### src/rtl/mem_port_arbiter.sv
// mem_port_arbiter: shares one 32-bit word memory port between instruction
// fetch and the load/store path. Data has priority, but a streak counter
// bounds how many back-to-back data grants can starve a waiting fetch.
module mem_port_arbiter #(
    parameter int unsigned ADDR_W    = 14,
    parameter int unsigned MAX_D_RUN = 4
) (
    input  logic              clk,
    input  logic              a_rst,

    input  logic              if_req,
    input  logic [ADDR_W-1:0] if_addr,
    output logic              if_ack,
    output logic [31:0]       if_rdata,
    output logic              if_hold,

    input  logic              d_req,
    input  logic              d_we,
    input  logic [3:0]        d_be,
    input  logic [ADDR_W-1:0] d_addr,
    input  logic [31:0]       d_wdata,
    output logic              d_ack,
    output logic [31:0]       d_rdata,

    output logic              mem_req,
    output logic              mem_we,
    output logic [3:0]        mem_be,
    output logic [ADDR_W-1:0] mem_addr,
    output logic [31:0]       mem_wdata,
    input  logic              mem_ready,
    input  logic [31:0]       mem_rdata
);

    localparam int unsigned DATA_W = 32;
    localparam int unsigned BE_W   = 4;
    localparam int unsigned RUN_W  = 4;
    localparam logic [RUN_W-1:0] RUN_MAX = RUN_W'(MAX_D_RUN);

    typedef enum logic [1:0] {
        IDLE    = 2'd0,
        BUSY_IF = 2'd1,
        BUSY_D  = 2'd2
    } state_t;

    // Registered memory command presented on the mem_* port for a whole access.
    typedef struct packed {
        logic              req;
        logic              we;
        logic [BE_W-1:0]   be;
        logic [ADDR_W-1:0] addr;
        logic [DATA_W-1:0] wdata;
    } mem_cmd_t;

    state_t           state_q, state_d;
    logic [RUN_W-1:0] run_q, run_d;
    mem_cmd_t         cmd_q, cmd_d;
    logic             pick_data;
    logic             pick_fetch;

    // Arbitration: data wins unless fetch is waiting and the data streak is used up.
    assign pick_data  = d_req && (!if_req || (run_q < RUN_MAX));
    assign pick_fetch = !pick_data && if_req;

    // Both requesters see the memory read data; only the acked one samples it.
    assign if_rdata = mem_rdata;
    assign d_rdata  = mem_rdata;
    assign if_hold  = if_req && !if_ack;

    assign mem_req   = cmd_q.req;
    assign mem_we    = cmd_q.we;
    assign mem_be    = cmd_q.be;
    assign mem_addr  = cmd_q.addr;
    assign mem_wdata = cmd_q.wdata;

    // State, streak counter and memory command registers.
    always_ff @(posedge clk or negedge a_rst) begin
        if (!a_rst) begin
            state_q <= IDLE;
            run_q   <= '0;
            cmd_q   <= '0;
        end else begin
            state_q <= state_d;
            run_q   <= run_d;
            cmd_q   <= cmd_d;
        end
    end

    // Next-state, grant sequencing and completion acks.
    always_comb begin
        state_d = state_q;
        run_d   = run_q;
        cmd_d   = cmd_q;
        if_ack  = 1'b0;
        d_ack   = 1'b0;

        case (state_q)
            IDLE: begin
                if (pick_data) begin
                    state_d     = BUSY_D;
                    cmd_d.req   = 1'b1;
                    cmd_d.we    = d_we;
                    cmd_d.be    = d_we ? d_be : {BE_W{1'b1}};
                    cmd_d.addr  = d_addr;
                    cmd_d.wdata = d_wdata;
                    if (!if_req) begin
                        run_d = '0;
                    end else if (run_q >= RUN_MAX) begin
                        run_d = RUN_MAX;
                    end else begin
                        run_d = run_q + RUN_W'(1);
                    end
                end else if (pick_fetch) begin
                    state_d    = BUSY_IF;
                    cmd_d.req  = 1'b1;
                    cmd_d.we   = 1'b0;
                    cmd_d.be   = {BE_W{1'b1}};
                    cmd_d.addr = if_addr;
                    run_d      = '0;
                end
            end
            BUSY_IF: begin
                if (mem_ready) begin
                    if_ack    = 1'b1;
                    cmd_d.req = 1'b0;
                    cmd_d.we  = 1'b0;
                    state_d   = IDLE;
                end
            end
            BUSY_D: begin
                if (mem_ready) begin
                    d_ack     = 1'b1;
                    cmd_d.req = 1'b0;
                    cmd_d.we  = 1'b0;
                    state_d   = IDLE;
                end
            end
            default: begin
                state_d = IDLE;
            end
        endcase
    end

endmodule

### config.mk
export PLATFORM = ihp-sg13g2
export DESIGN_NAME = mem_port_arbiter
export DESIGN_NICKNAME = d
export VERILOG_FILES = /design/src/rtl/mem_port_arbiter.sv
export SDC_FILE = /design/constraint.sdc
export NUM_CORES = 1
export LEC_CHECK = 0
export BUFFER_PORTS_ARGS = -buffer_cell sg13g2_buf_2
export CAP_MARGIN = 20
export CORE_ASPECT_RATIO = 2
export CORE_MARGIN = 35
export CORE_UTILIZATION = 44
export CTS_BUF_LIST = sg13g2_buf_2 sg13g2_buf_4 sg13g2_buf_8
export CTS_CLUSTER_DIAMETER = 50
export CTS_CLUSTER_SIZE = 8
export DETAILED_ROUTE_END_ITERATION = 7
export GPL_TIMING_DRIVEN = 0
export PLACE_DENSITY_LB_ADDON = 0.08
export SYNTH_ARGS = -nofsm -noshare
export SYNTH_HDL_FRONTEND = slang
export SYNTH_SLANG_ARGS = --single-unit
### constraint.sdc
create_clock -name clk -period 1.3 [get_ports clk]
set_input_delay 0.195 -clock clk [delete_from_list [all_inputs] [get_ports clk]]
set_output_delay 0.195 -clock clk [all_outputs]
set_load 0.02 [all_outputs]
==> results of run 1 <==
[worst min-delay path by stage]
stage,from,to,slack [ns],cells after the start
2_1_floorplan,a_rst,mem_addr[0]$_DFFE_PN0P_,0.29,0
3_3_place_gp,mem_be[1]$_DFFE_PN0P_,mem_be[1]$_DFFE_PN0P_,0.27,2
3_5_place_dp,mem_be[2]$_DFFE_PN0P_,mem_be[2]$_DFFE_PN0P_,0.28,2
4_1_cts,if_addr[9],mem_addr[9]$_DFFE_PN0P_,0.13,3
5_1_grt,if_addr[4],mem_addr[4]$_DFFE_PN0P_,0.13,3
6_report,if_addr[9],mem_addr[9]$_DFFE_PN0P_,0.14,3
[routing by layer]
layer,global-route usage (%),up-vias,wire [µm],part of all wire [%]
Metal1,-,1483,-,-
Metal5,0,-,0,0
Metal3,14.4,83,10300,54
Metal2,16.5,1262,8100,43
Metal4,0,0,605,3.2
[repair_timing]
action / CTS / global route
resized for setup: 0 / 4
hold endpoints to repair: 0 / 0
hold buffers: 0 / 0
endpoints found under the setup margin: 0 / 17
[worst max-delay path, delay by kind of cell]
kind | cells | cell delay, ns
buffers and inverters | 6 | 0.73
and+or+nand+nor | 1 | 0.09
[sequential cells by signal, indices dropped and copies added, names as in the netlist]
signal     cells
mem_wdata     32
mem_req        1
state_q        2
run_q          3
mem_be         4
mem_we         1
mem_addr      14
[power groups by stage]
stage          registers, W  logic (W)  clock network [W]
2_1_floorplan       0.00405   0.000848                  0
3_3_place_gp        0.00364    0.00228                  0
3_5_place_dp        0.00365    0.00235                  0
4_1_cts             0.00364    0.00236            0.00151
5_1_grt             0.00370    0.00249            0.00158
6_report            0.00364    0.00230            0.00148
[cell usage in the layout (no fill, tap or decap)]
master	n
inv_1	26
a22oi_1	14
buf_1	93
nor4_1	5
nand2b_1	3
o21ai_1	19
nor2_1	3
or2_1	2
nand2_2	2
a221oi_1	14
buf_8	20
inv_2	1
nand3_1	2
and2_1	18
nand4_1	4
dfrbpq_1	57
mux2_1	32
a21o_1	2
buf_4	2
nand3b_1	1
buf_2	196
nor2b_1	5
a21oi_1	10
nor2_2	1
[area by class of cell]
| class | instances | area share, % |
|---|---|---|
| plain buffers | 82 | 8.88 |
| clock buffers | 17 | 5.31 |
| clock inverters | 7 | 0.504 |
| inverters | 20 | 1.46 |
| multi-input cells | 137 | 22.0 |
| flip-flops and latches | 57 | 37.0 |
| repair buffers | 212 | 24.9 |
[metrics by stage]
| stage | setup WS (ns) | std cells | power (W) |
|---|---|---|---|
| after floorplan | 0.399 | 296 | 0.00490 |
| after global placement | 0.141 | 483 | 0.00592 |
| after detailed placement | -0.0933 | 508 | 0.00600 |
| after CTS | 0.0288 | 532 | 0.00751 |
| after global routing | 0.000221 | 532 | 0.00777 |
| final | 0.103 | 532 | 0.00742 |
[kinds of logic after synthesis]
logic type | Yosys count | synth area share (%)
AOI/OAI and AO/OA | 59 | 12.3
buffers and inverters | 102 | 14.9
DFF | 57 | 53.4
muxes | 32 | 11.1
and+or+nand+nor | 46 | 8.29
==> metrics.md, run 1 <==
| Metric | Value |
|---|---|
| Slowest-stage cell, CP | buf_1 |
| TritonCTS clock tree | done |
| Detailed placer's ending HPWL | 16.7 mm |
| Cts bufs inserted | 17 |
| Die area | 0.0330 mm² |
| Post-synth top area cell | dfrbpq_1 |
| Worst EP required | 1.11 ns |
| Max incr delay on CP | 0.17 ns |
| GR Util All Layers | 7.70% |
| Max VDD drop | 0.0136 V |
| Status | finished with violations |
| Setup violations, final | 0 |
| Ports | 221 |
| Clock insertion delay at the later pin of the skew report | 0.22 ns |
| Crit path max fanout | 8 |
| Via-per-instance ratio | 5.32 |
| Final Hold Fails | 0 |
| Maxcap violations | 0 |
| Sequential Power Share | 49.0% |
| Slew Viols, Final | 0 |
| Htree depth | 4 |
| Setup Crit Path Kind | input port to output pin |
| Post-CTS Repair Setup Buffers | 0 |
| # fillers | 580 |
| Clock Tree Buf Depth | 2 |
| R2r setup slk | 0.12 ns |
| Residual DRC | 0 |
| Max Freq | 836 MHz |
| Cell variety after synth | 24 |
| Main synth FF type | dfrbpq_1 |
| DR vias | 2828 |
| Violated checks | max-fanout violations |
| Min Hold Slack | 0.145 ns |
| Top post-synthesis cells by count | buf_1 (70), dfrbpq_1 (57), mux2_1 (32) |
| PortBufs | 187 |
| Placer Congestion | 0.630 |
| Initial Util | 45.0% |
| Cell-internal power | 0.00539 W |
| Die width | 147 µm |
| Post-route cell area | 0.00756 mm² |
| Worst R2R End | mem_addr[3]$_DFFE_PN0P_ |
| Clock root buffer | buf_8 |
| Layout cell share with drive strength beyond 1 | 41.7% |
| Die Span Y | 224 µm |
| Rel. slew slack | 87.0% |
| Antenna viol nets, final | 0 |
| Crit path capture | if_hold |
| Combinational fraction of design power | 31.0% |
| Worst Max-Slew Pin Slew | 0.327 ns |
| Reg2reg start | state_q[1]$_DFFE_PN0P_ |
| Register area | 0.00279 mm² |
| Tap cells | 0 |
| Post-synth top area share | 53.4% |
| Synthesized flop and latch total | 57 |
| Area growth, synth to finish | 44.5% |
| Clock network fraction of total power | 20.0% |
| Ant diodes | 0 |
| Seq/Total Area, Yosys | 53.4% |
| Ys Warns | 1 |
| Initial antenna violation count | 0 |
| Crit path top cell by count | buf_1 |
| Clk sinks | 57 |
| First-pass GRT wire length | 25.9 mm |
| GRT overflow | 0 |
| Top cells by area, synth | dfrbpq_1 (53%), mux2_1 (11%), buf_1 (9.7%) |
| Area of the multi-input gates | 0.00166 mm² |
| CP Capture Type | output pin |
| Iter 0 DRT Violations | 198 |
| Core area | 0.0116 mm² |
| Via count of the first global-routing pass | 2907 |
| DR WL/cell | 35.6 µm |
| Syn nets | 398 |
| Placed instance area | 0.00711 mm² |
| Synth Instances | 296 |
| Avg Cell Area, Syn | 17.7 µm² |
| Setup TNS | 0 ns |
| Critical Path, Cell by Cell | buf_4, buf_1, inv_2, buf_1, buf_1, nor2_1, buf_2 |
| Largest net degree at the start of global routing | 17 |
| Worst Path Arrival | 1.00 ns |
| Nets | 629 |
| Leakage | 313 nW |
| Synthesized area | 0.00523 mm² |
| P per Cell Area | 982 mW/mm² |
| Worst Skew | 0.00314 ns |
| Final Util | 65.1% |
| Net Sw Power | 0.00203 W |
| DRT Pass-1 Iters | 4 |
| WL final | 19.0 mm |
| Hold/Removal Path Class | input port to flop |
| Min Tclk post-route | 1.20 ns |
| Sw frac | 27.3% |
| Row cnt | 40 |
| Most frequent cell after synthesis | buf_1 |
| Worst r2r path cells | 6 |
| Clock transition at path regs | 0.03 ns |
| RSZ-0062 raised after global routing | no |
| Fin crit share | 92.0% |
| Worst setup path start | if_req |
| Worst setup SP type | input port |
| Max-fanout violation count | 1 |
Note: power is estimated with default switching activity, not from simulation.
==> run 2, diff against run 1 <==
BUFFER_PORTS_ARGS = unset   (was -buffer_cell sg13g2_buf_2)
CORE_UTILIZATION = 50   (was 44)
DONT_BUFFER_PORTS = 1   (was unset)
clock period = 1.54 ns   (was 1.3 ns; I/O delays follow)
==> metrics.md, run 2 (same netlist as run 1, synthesis figures left out) <==
| Metric | Value |
|---|---|
| Status | finished with violations |
| Violated checks | max-fanout violations |
| Row cnt | 37 (-7.5%) |
| Ports | 221 (unchanged) |
| Setup Crit Path Kind | input port to output pin |
| WL final | 16.8 mm (-11%) |
| Die Span Y | 215 µm (-4.3%) |
| Antenna viol nets, final | 0 (unchanged) |
| Tap cells | 0 (unchanged) |
| Hold/Removal Path Class | input port to async pin |
| Worst Path Arrival | 1.14 ns (+0.14 ns) |
| Rel. slew slack | 87.1% (+0.12 points) |
| DR WL/cell | 50.1 µm (+41%) |
| Largest net degree at the start of global routing | 58 (+41) |
| Maxcap violations | 0 (unchanged) |
| Min Tclk post-route | 1.37 ns |
| Nets | 433 (-31%) |
| Min Hold Slack | 0.110 ns (-0.0346 ns) |
| Placer Congestion | 0.655 (+3.9%) |
| Clk sinks | 57 (unchanged) |
| Dpl ws | 0.0322 ns (+0.126 ns) |
| Final Util | 57.5% (-7.6 points) |
| WL Metal4 | 398 µm (-34%) |
| Die area | 0.0306 mm² (-7.4%) |
| Residual DRC | 0 (unchanged) |
| Leakage | 304 nW (-3.0%) |
| GRT overflow | 0 (unchanged) |
| Max reg flops | 32 (unchanged) |
| Via count of the first global-routing pass | 2251 (-23%) |
| Setup TNS | 0 ns (unchanged) |
| TritonCTS clock tree | done |
| Clock transition at path regs | 0.03 ns (about the same) |
| Slew Viols, Final | 0 (unchanged) |
| Final Hold Fails | 0 (unchanged) |
| Iter 0 DRT Violations | 172 (-13%) |
| Setup violations, final | 0 (unchanged) |
| CP Capture Type | output pin |
| Max VDD drop | 0.00526 V (-61%) |
| Via-per-instance ratio | 6.54 (+23%) |
| DR vias | 2196 (-22%) |
| P per Cell Area | 991 mW/mm² (+0.97%) |
| Total power draw | 0.00573 W (-23%) |
| Post-CTS Repair Setup Buffers | 0 (unchanged) |
| Clock Tree Buf Depth | 2 (unchanged) |
| Layout cell share with drive strength beyond 1 | 9.23% (-33 points) |
| Post-cts hold buffer count | 0 (unchanged) |
| Wl on Metal2 | 7.57 mm (-6.6%) |
| Max-fanout violation count | 1 (unchanged) |
| PortBufs | 0 (-100%) |
| Worst setup SP type | input port |
| Most frequent cells in the layout | buf_1 (86), dfrbpq_1 (57), mux2_1 (32) |
| Worst EP required | 1.31 ns (+0.20 ns) |
| # resized after CTS | 0 (unchanged) |
| Clock root buffer | buf_8 |
| Detailed placer's ending HPWL | 14.4 mm (-13%) |
| Metal3 WL post-DR | 8.87 mm (-14%) |
| Worst Max-Slew Pin Slew | 0.324 ns (-0.00299 ns) |
| Worst Skew | 0.00555 ns (+0.00241 ns) |
| First-pass GRT wire length | 22.0 mm (-15%) |
| Worst setup margin | 0.174 ns (+0.0703 ns) |
| Ant diodes | 0 (unchanged) |
| Initial Util | 51.9% (+6.9 points) |
| Crit path max fanout | 8 (unchanged) |
| Max Freq | 732 MHz |
| Fin crit share | 88.7% |
| DRT Pass-1 Iters | 4 (unchanged) |
| Clock insertion delay at the later pin of the skew report | 0.22 ns (about the same) |
| Area growth, synth to finish | 10.6% |
| RSZ-0062 raised after global routing | no |
| GR Util All Layers | 7.45% (-0.25 points) |
| Die width | 142 µm (-3.2%) |
| Core area | 0.0101 mm² (-13%) |
| Initial antenna violation count | 0 (unchanged) |
| Commonest non-fill, non-tap cell in the layout | buf_1 |
| Cts bufs inserted | 17 (unchanged) |
| Htree depth | 4 (unchanged) |
[run 2: power breakdown]
part           total (W)  switching (W)  internal [W]
clock network    0.00126       0.000441      0.000814
registers        0.00359       0.000719       0.00287
logic           0.000886       0.000421      0.000465
total            0.00573        0.00158       0.00415
[run 2: stage by stage]
step | cell area, µm² | cells
CTS | 5780 | 335
finish | 5790 | 336
floorplan | 5230 | 296
global placement | 5230 | 296
detailed placement | 5340 | 311
global route | 5790 | 336
[run 2: routing by layer]
metal	vias up	share of wire (%)	GRT usage [%]
Metal5	-	0.018	0
Metal1	1082	-	-
Metal2	1063	45	16.6
Metal4	2	2.4	0
Metal3	49	53	13.5
[run 2: layout make-up]
class,instances,area (µm²)
inverters,20,109
plain buffers,82,671
flip-flops and latches,57,2790
clock inverters,7,38.1
repair buffers,16,116
fillers,542,4280
clock buffers,17,401
multi-input cells,137,1660
[run 2: critical path: stages]
cell and delay (ns):
buf_4 0.07, buf_1 0.16, inv_1 0.14, buf_1 0.12, buf_1 0.16, nor2_1 0.24
[run 2: final timing paths]
path,cells after the start,start,slack [ns],endpoint
worst min register to register,2,run_q[2]$_DFFE_PN0P_,0.33,run_q[2]$_DFFE_PN0P_
min in group clk,2,if_addr[3],0.12,mem_addr[3]$_DFFE_PN0P_
max in group asynchronous,0,a_rst,1.39,mem_wdata[7]$_DFFE_PN0P_
worst min-delay path,0,a_rst,0.11,mem_req$_DFFE_PN0P_
worst max-delay path,6,if_req,0.17,if_hold
worst max register to register,7,state_q[1]$_DFFE_PN0P_,0.21,mem_wdata[11]$_DFFE_PN0P_
==> run 3, diff against run 2 <==
BUFFER_PORTS_ARGS = -buffer_cell sg13g2_buf_2   (was unset)
CORE_UTILIZATION = 48   (was 50)
DONT_BUFFER_PORTS = unset   (was 1)
==> metrics.md, run 3 (same netlist as run 1, synthesis figures left out) <==
| Metric | Value |
|---|---|
| Worst Skew | 0.00334 ns (-0.00221 ns) |
| DR WL/cell | 35.4 µm (-29%) |
| Ant diodes | 0 (unchanged) |
| Clock Tree Buf Depth | 2 (unchanged) |
| Placer Congestion | 0.645 (-1.5%) |
| Worst Max-Slew Pin Slew | 0.325 ns (+0.000988 ns) |
| Setup violations, final | 0 (unchanged) |
| Hold/Removal Path Class | input port to flop |
| Max-fanout violation count | 1 (unchanged) |
| GRT overflow | 0 (unchanged) |
| Hold Crit Depth | 3 |
| PortBufs | 187 (+187) |
| Row cnt | 38 (+2.7%) |
| Setup Crit Path Kind | flop to flop |
| Clk sinks | 57 (unchanged) |
| Fin crit share | 88.3% (-0.44 points) |
| Nets | 630 (+45%) |
| Layout cell share with drive strength beyond 1 | 40.9% (+32 points) |
| Min Tclk post-route | 1.36 ns (-0.00672 ns) |
| Hold endpoint | run_q[0]$_DFFE_PN0P_ |
| Area growth, synth to finish | 44.4% |
| GR Util All Layers | 7.96% (+0.51 points) |
| Clock network fraction of total power | 19.9% (-2.0 points) |
| Clock root buffer | buf_8 |
| Worst setup SP type | flop |
| Post-cts hold buffer count | 0 (unchanged) |
| Rel. slew slack | 87.0% (about the same) |
| Tap cells | 0 (unchanged) |
| Placed cell count | 509 (+64%) |
| Wl on Metal2 | 8.73 mm (+15%) |
| Placed instance area | 0.00712 mm² (+33%) |
| Via count of the first global-routing pass | 2869 (+27%) |
| Setup TNS | 0 ns (unchanged) |
| Max reg flops | 32 (unchanged) |
| P per Cell Area | 828 mW/mm² (-16%) |
| Worst Path Arrival | 1.45 ns (+0.31 ns) |
| RSZ-0062 raised after global routing | no |
| Final Hold Fails | 0 (unchanged) |
| Via-per-instance ratio | 5.27 (-19%) |
| Commonest non-fill, non-tap cell in the layout | buf_2 |
| WL Metal4 | 367 µm (-7.8%) |
| Detailed placer's ending HPWL | 16.6 mm (+15%) |
| # resized after CTS | 0 (unchanged) |
| Worst R2R End | mem_wdata[23]$_DFFE_PN0P_ |
| Worst EP required | 1.63 ns (+0.32 ns) |
| Reg2reg start | state_q[1]$_DFFE_PN0P_ |
| Max VDD drop | 0.00697 V (+33%) |
| Net Sw Power | 0.00171 W (+8.1%) |
| Max Freq | 735 MHz (+0.49%) |
| Combinational fraction of design power | 31.0% (+16 points) |
| DR vias | 2810 (+28%) |
| Crit path max fanout | 8 (unchanged) |
| Metal3 WL post-DR | 9.75 mm (+9.9%) |
| Clock transition at path regs | 0.03 ns (about the same) |
| Cell-internal power | 0.00455 W (+9.5%) |
| Violated checks | max-fanout violations |
| Slew Viols, Final | 0 (unchanged) |
| Total power draw | 0.00626 W (+9.1%) |
| DRT Pass-1 Iters | 4 (unchanged) |
| CP Capture Type | flop |
| WL final | 18.9 mm (+12%) |
| Maxcap violations | 0 (unchanged) |
| Largest net degree at the start of global routing | 17 (-71%) |
| Final Util | 71.6% (+14 points) |
| Ports | 221 (unchanged) |
| Cts bufs inserted | 17 (unchanged) |
| Antenna viol nets, final | 0 (unchanged) |
| R2r setup slk | 0.18 ns (-0.03 ns) |
| Die width | 144 µm (+1.0%) |
| Post-CTS Repair Setup Buffers | 0 (unchanged) |
| Post-route cell area | 0.00756 mm² (+31%) |
| Most frequent cells in the layout | buf_2 (194), buf_1 (96), dfrbpq_1 (57) |
| Hold Startpoint | if_req |
| First-pass GRT wire length | 25.1 mm (+14%) |
| Residual DRC | 0 (unchanged) |
| Core area | 0.0105 mm² (+4.8%) |
| Iter 0 DRT Violations | 142 (-17%) |
| Die area | 0.0313 mm² (+2.4%) |
| Sw frac | 27.3% (-0.25 points) |
| Leakage | 248 nW (-18%) |
| TritonCTS clock tree | done |
| Initial Util | 49.6% (-2.4 points) |
| Fin cells | 533 (+59%) |
| Initial antenna violation count | 0 (unchanged) |
| Status | finished with violations |
| Htree depth | 4 (unchanged) |
| Worst r2r path cells | 7 (unchanged) |
| Clock insertion delay at the later pin of the skew report | 0.22 ns (about the same) |
| Die Span Y | 218 µm (+1.4%) |
| Sequential Power Share | 49.2% (-13 points) |
==> run 3: power groups by stage <==
stage / clock, W / sequential, W / combinational, W
2_1_floorplan: 0 / 0.00342 / 0.000716
3_3_place_gp: 0 / 0.00308 / 0.00192
3_5_place_dp: 0 / 0.00309 / 0.00199
4_1_cts: 0.00127 / 0.00308 / 0.00199
5_1_grt: 0.00131 / 0.00313 / 0.00210
6_report: 0.00124 / 0.00308 / 0.00194
==> run 3: area by class of cell <==
| cell class | count | area, µm² |
|---|---|---|
| fillers | 498 | 2990 |
| flip-flops and latches | 57 | 2790 |
| repair buffers | 213 | 1890 |
| multi-input cells | 137 | 1660 |
| plain buffers | 82 | 671 |
| clock buffers | 17 | 401 |
| inverters | 20 | 109 |
| clock inverters | 7 | 38.1 |
==> run 3: worst max-delay path by stage <==
stage,startpoint,to,cells after the start
global placement,a_rst,mem_wdata[21]$_DFFE_PN0P_,1
global route,state_q[1]$_DFFE_PN0P_,mem_wdata[23]$_DFFE_PN0P_,7
detailed placement,if_req,mem_addr[12]$_DFFE_PN0P_,9
CTS,state_q[1]$_DFFE_PN0P_,mem_wdata[23]$_DFFE_PN0P_,7
finish,state_q[1]$_DFFE_PN0P_,mem_wdata[23]$_DFFE_PN0P_,7
floorplan,if_req,if_hold,4
==> run 3: through the flow <==
stage | hold slack [ns] | worst slack (ns)
after floorplan | 0.291 | 0.597
after global placement | 0.271 | 0.366
after detailed placement | 0.276 | 0.0411
after CTS | 0.174 | 0.172
after global routing | 0.180 | 0.0809
final | 0.186 | 0.180
==> run 3: per-layer routing <==
| layer | track usage (%) | part of all wire (%) | up-vias |
|---|---|---|---|
| Metal3 | 14.7 | 52 | 83 |
| Metal2 | 17.1 | 46 | 1249 |
| Metal1 | - | - | 1476 |
| Metal5 | 0 | 0.058 | - |
| Metal4 | 0.141 | 1.9 | 2 |
==> run 3: worst max-delay path: stages (launching register included) <==
cell	delay, ns
dfrbpq_1	0.23
nor2_2	0.11
buf_1	0.20
nand3_1	0.12
buf_4	0.12
buf_8	0.09
buf_1	0.18
mux2_1	0.18
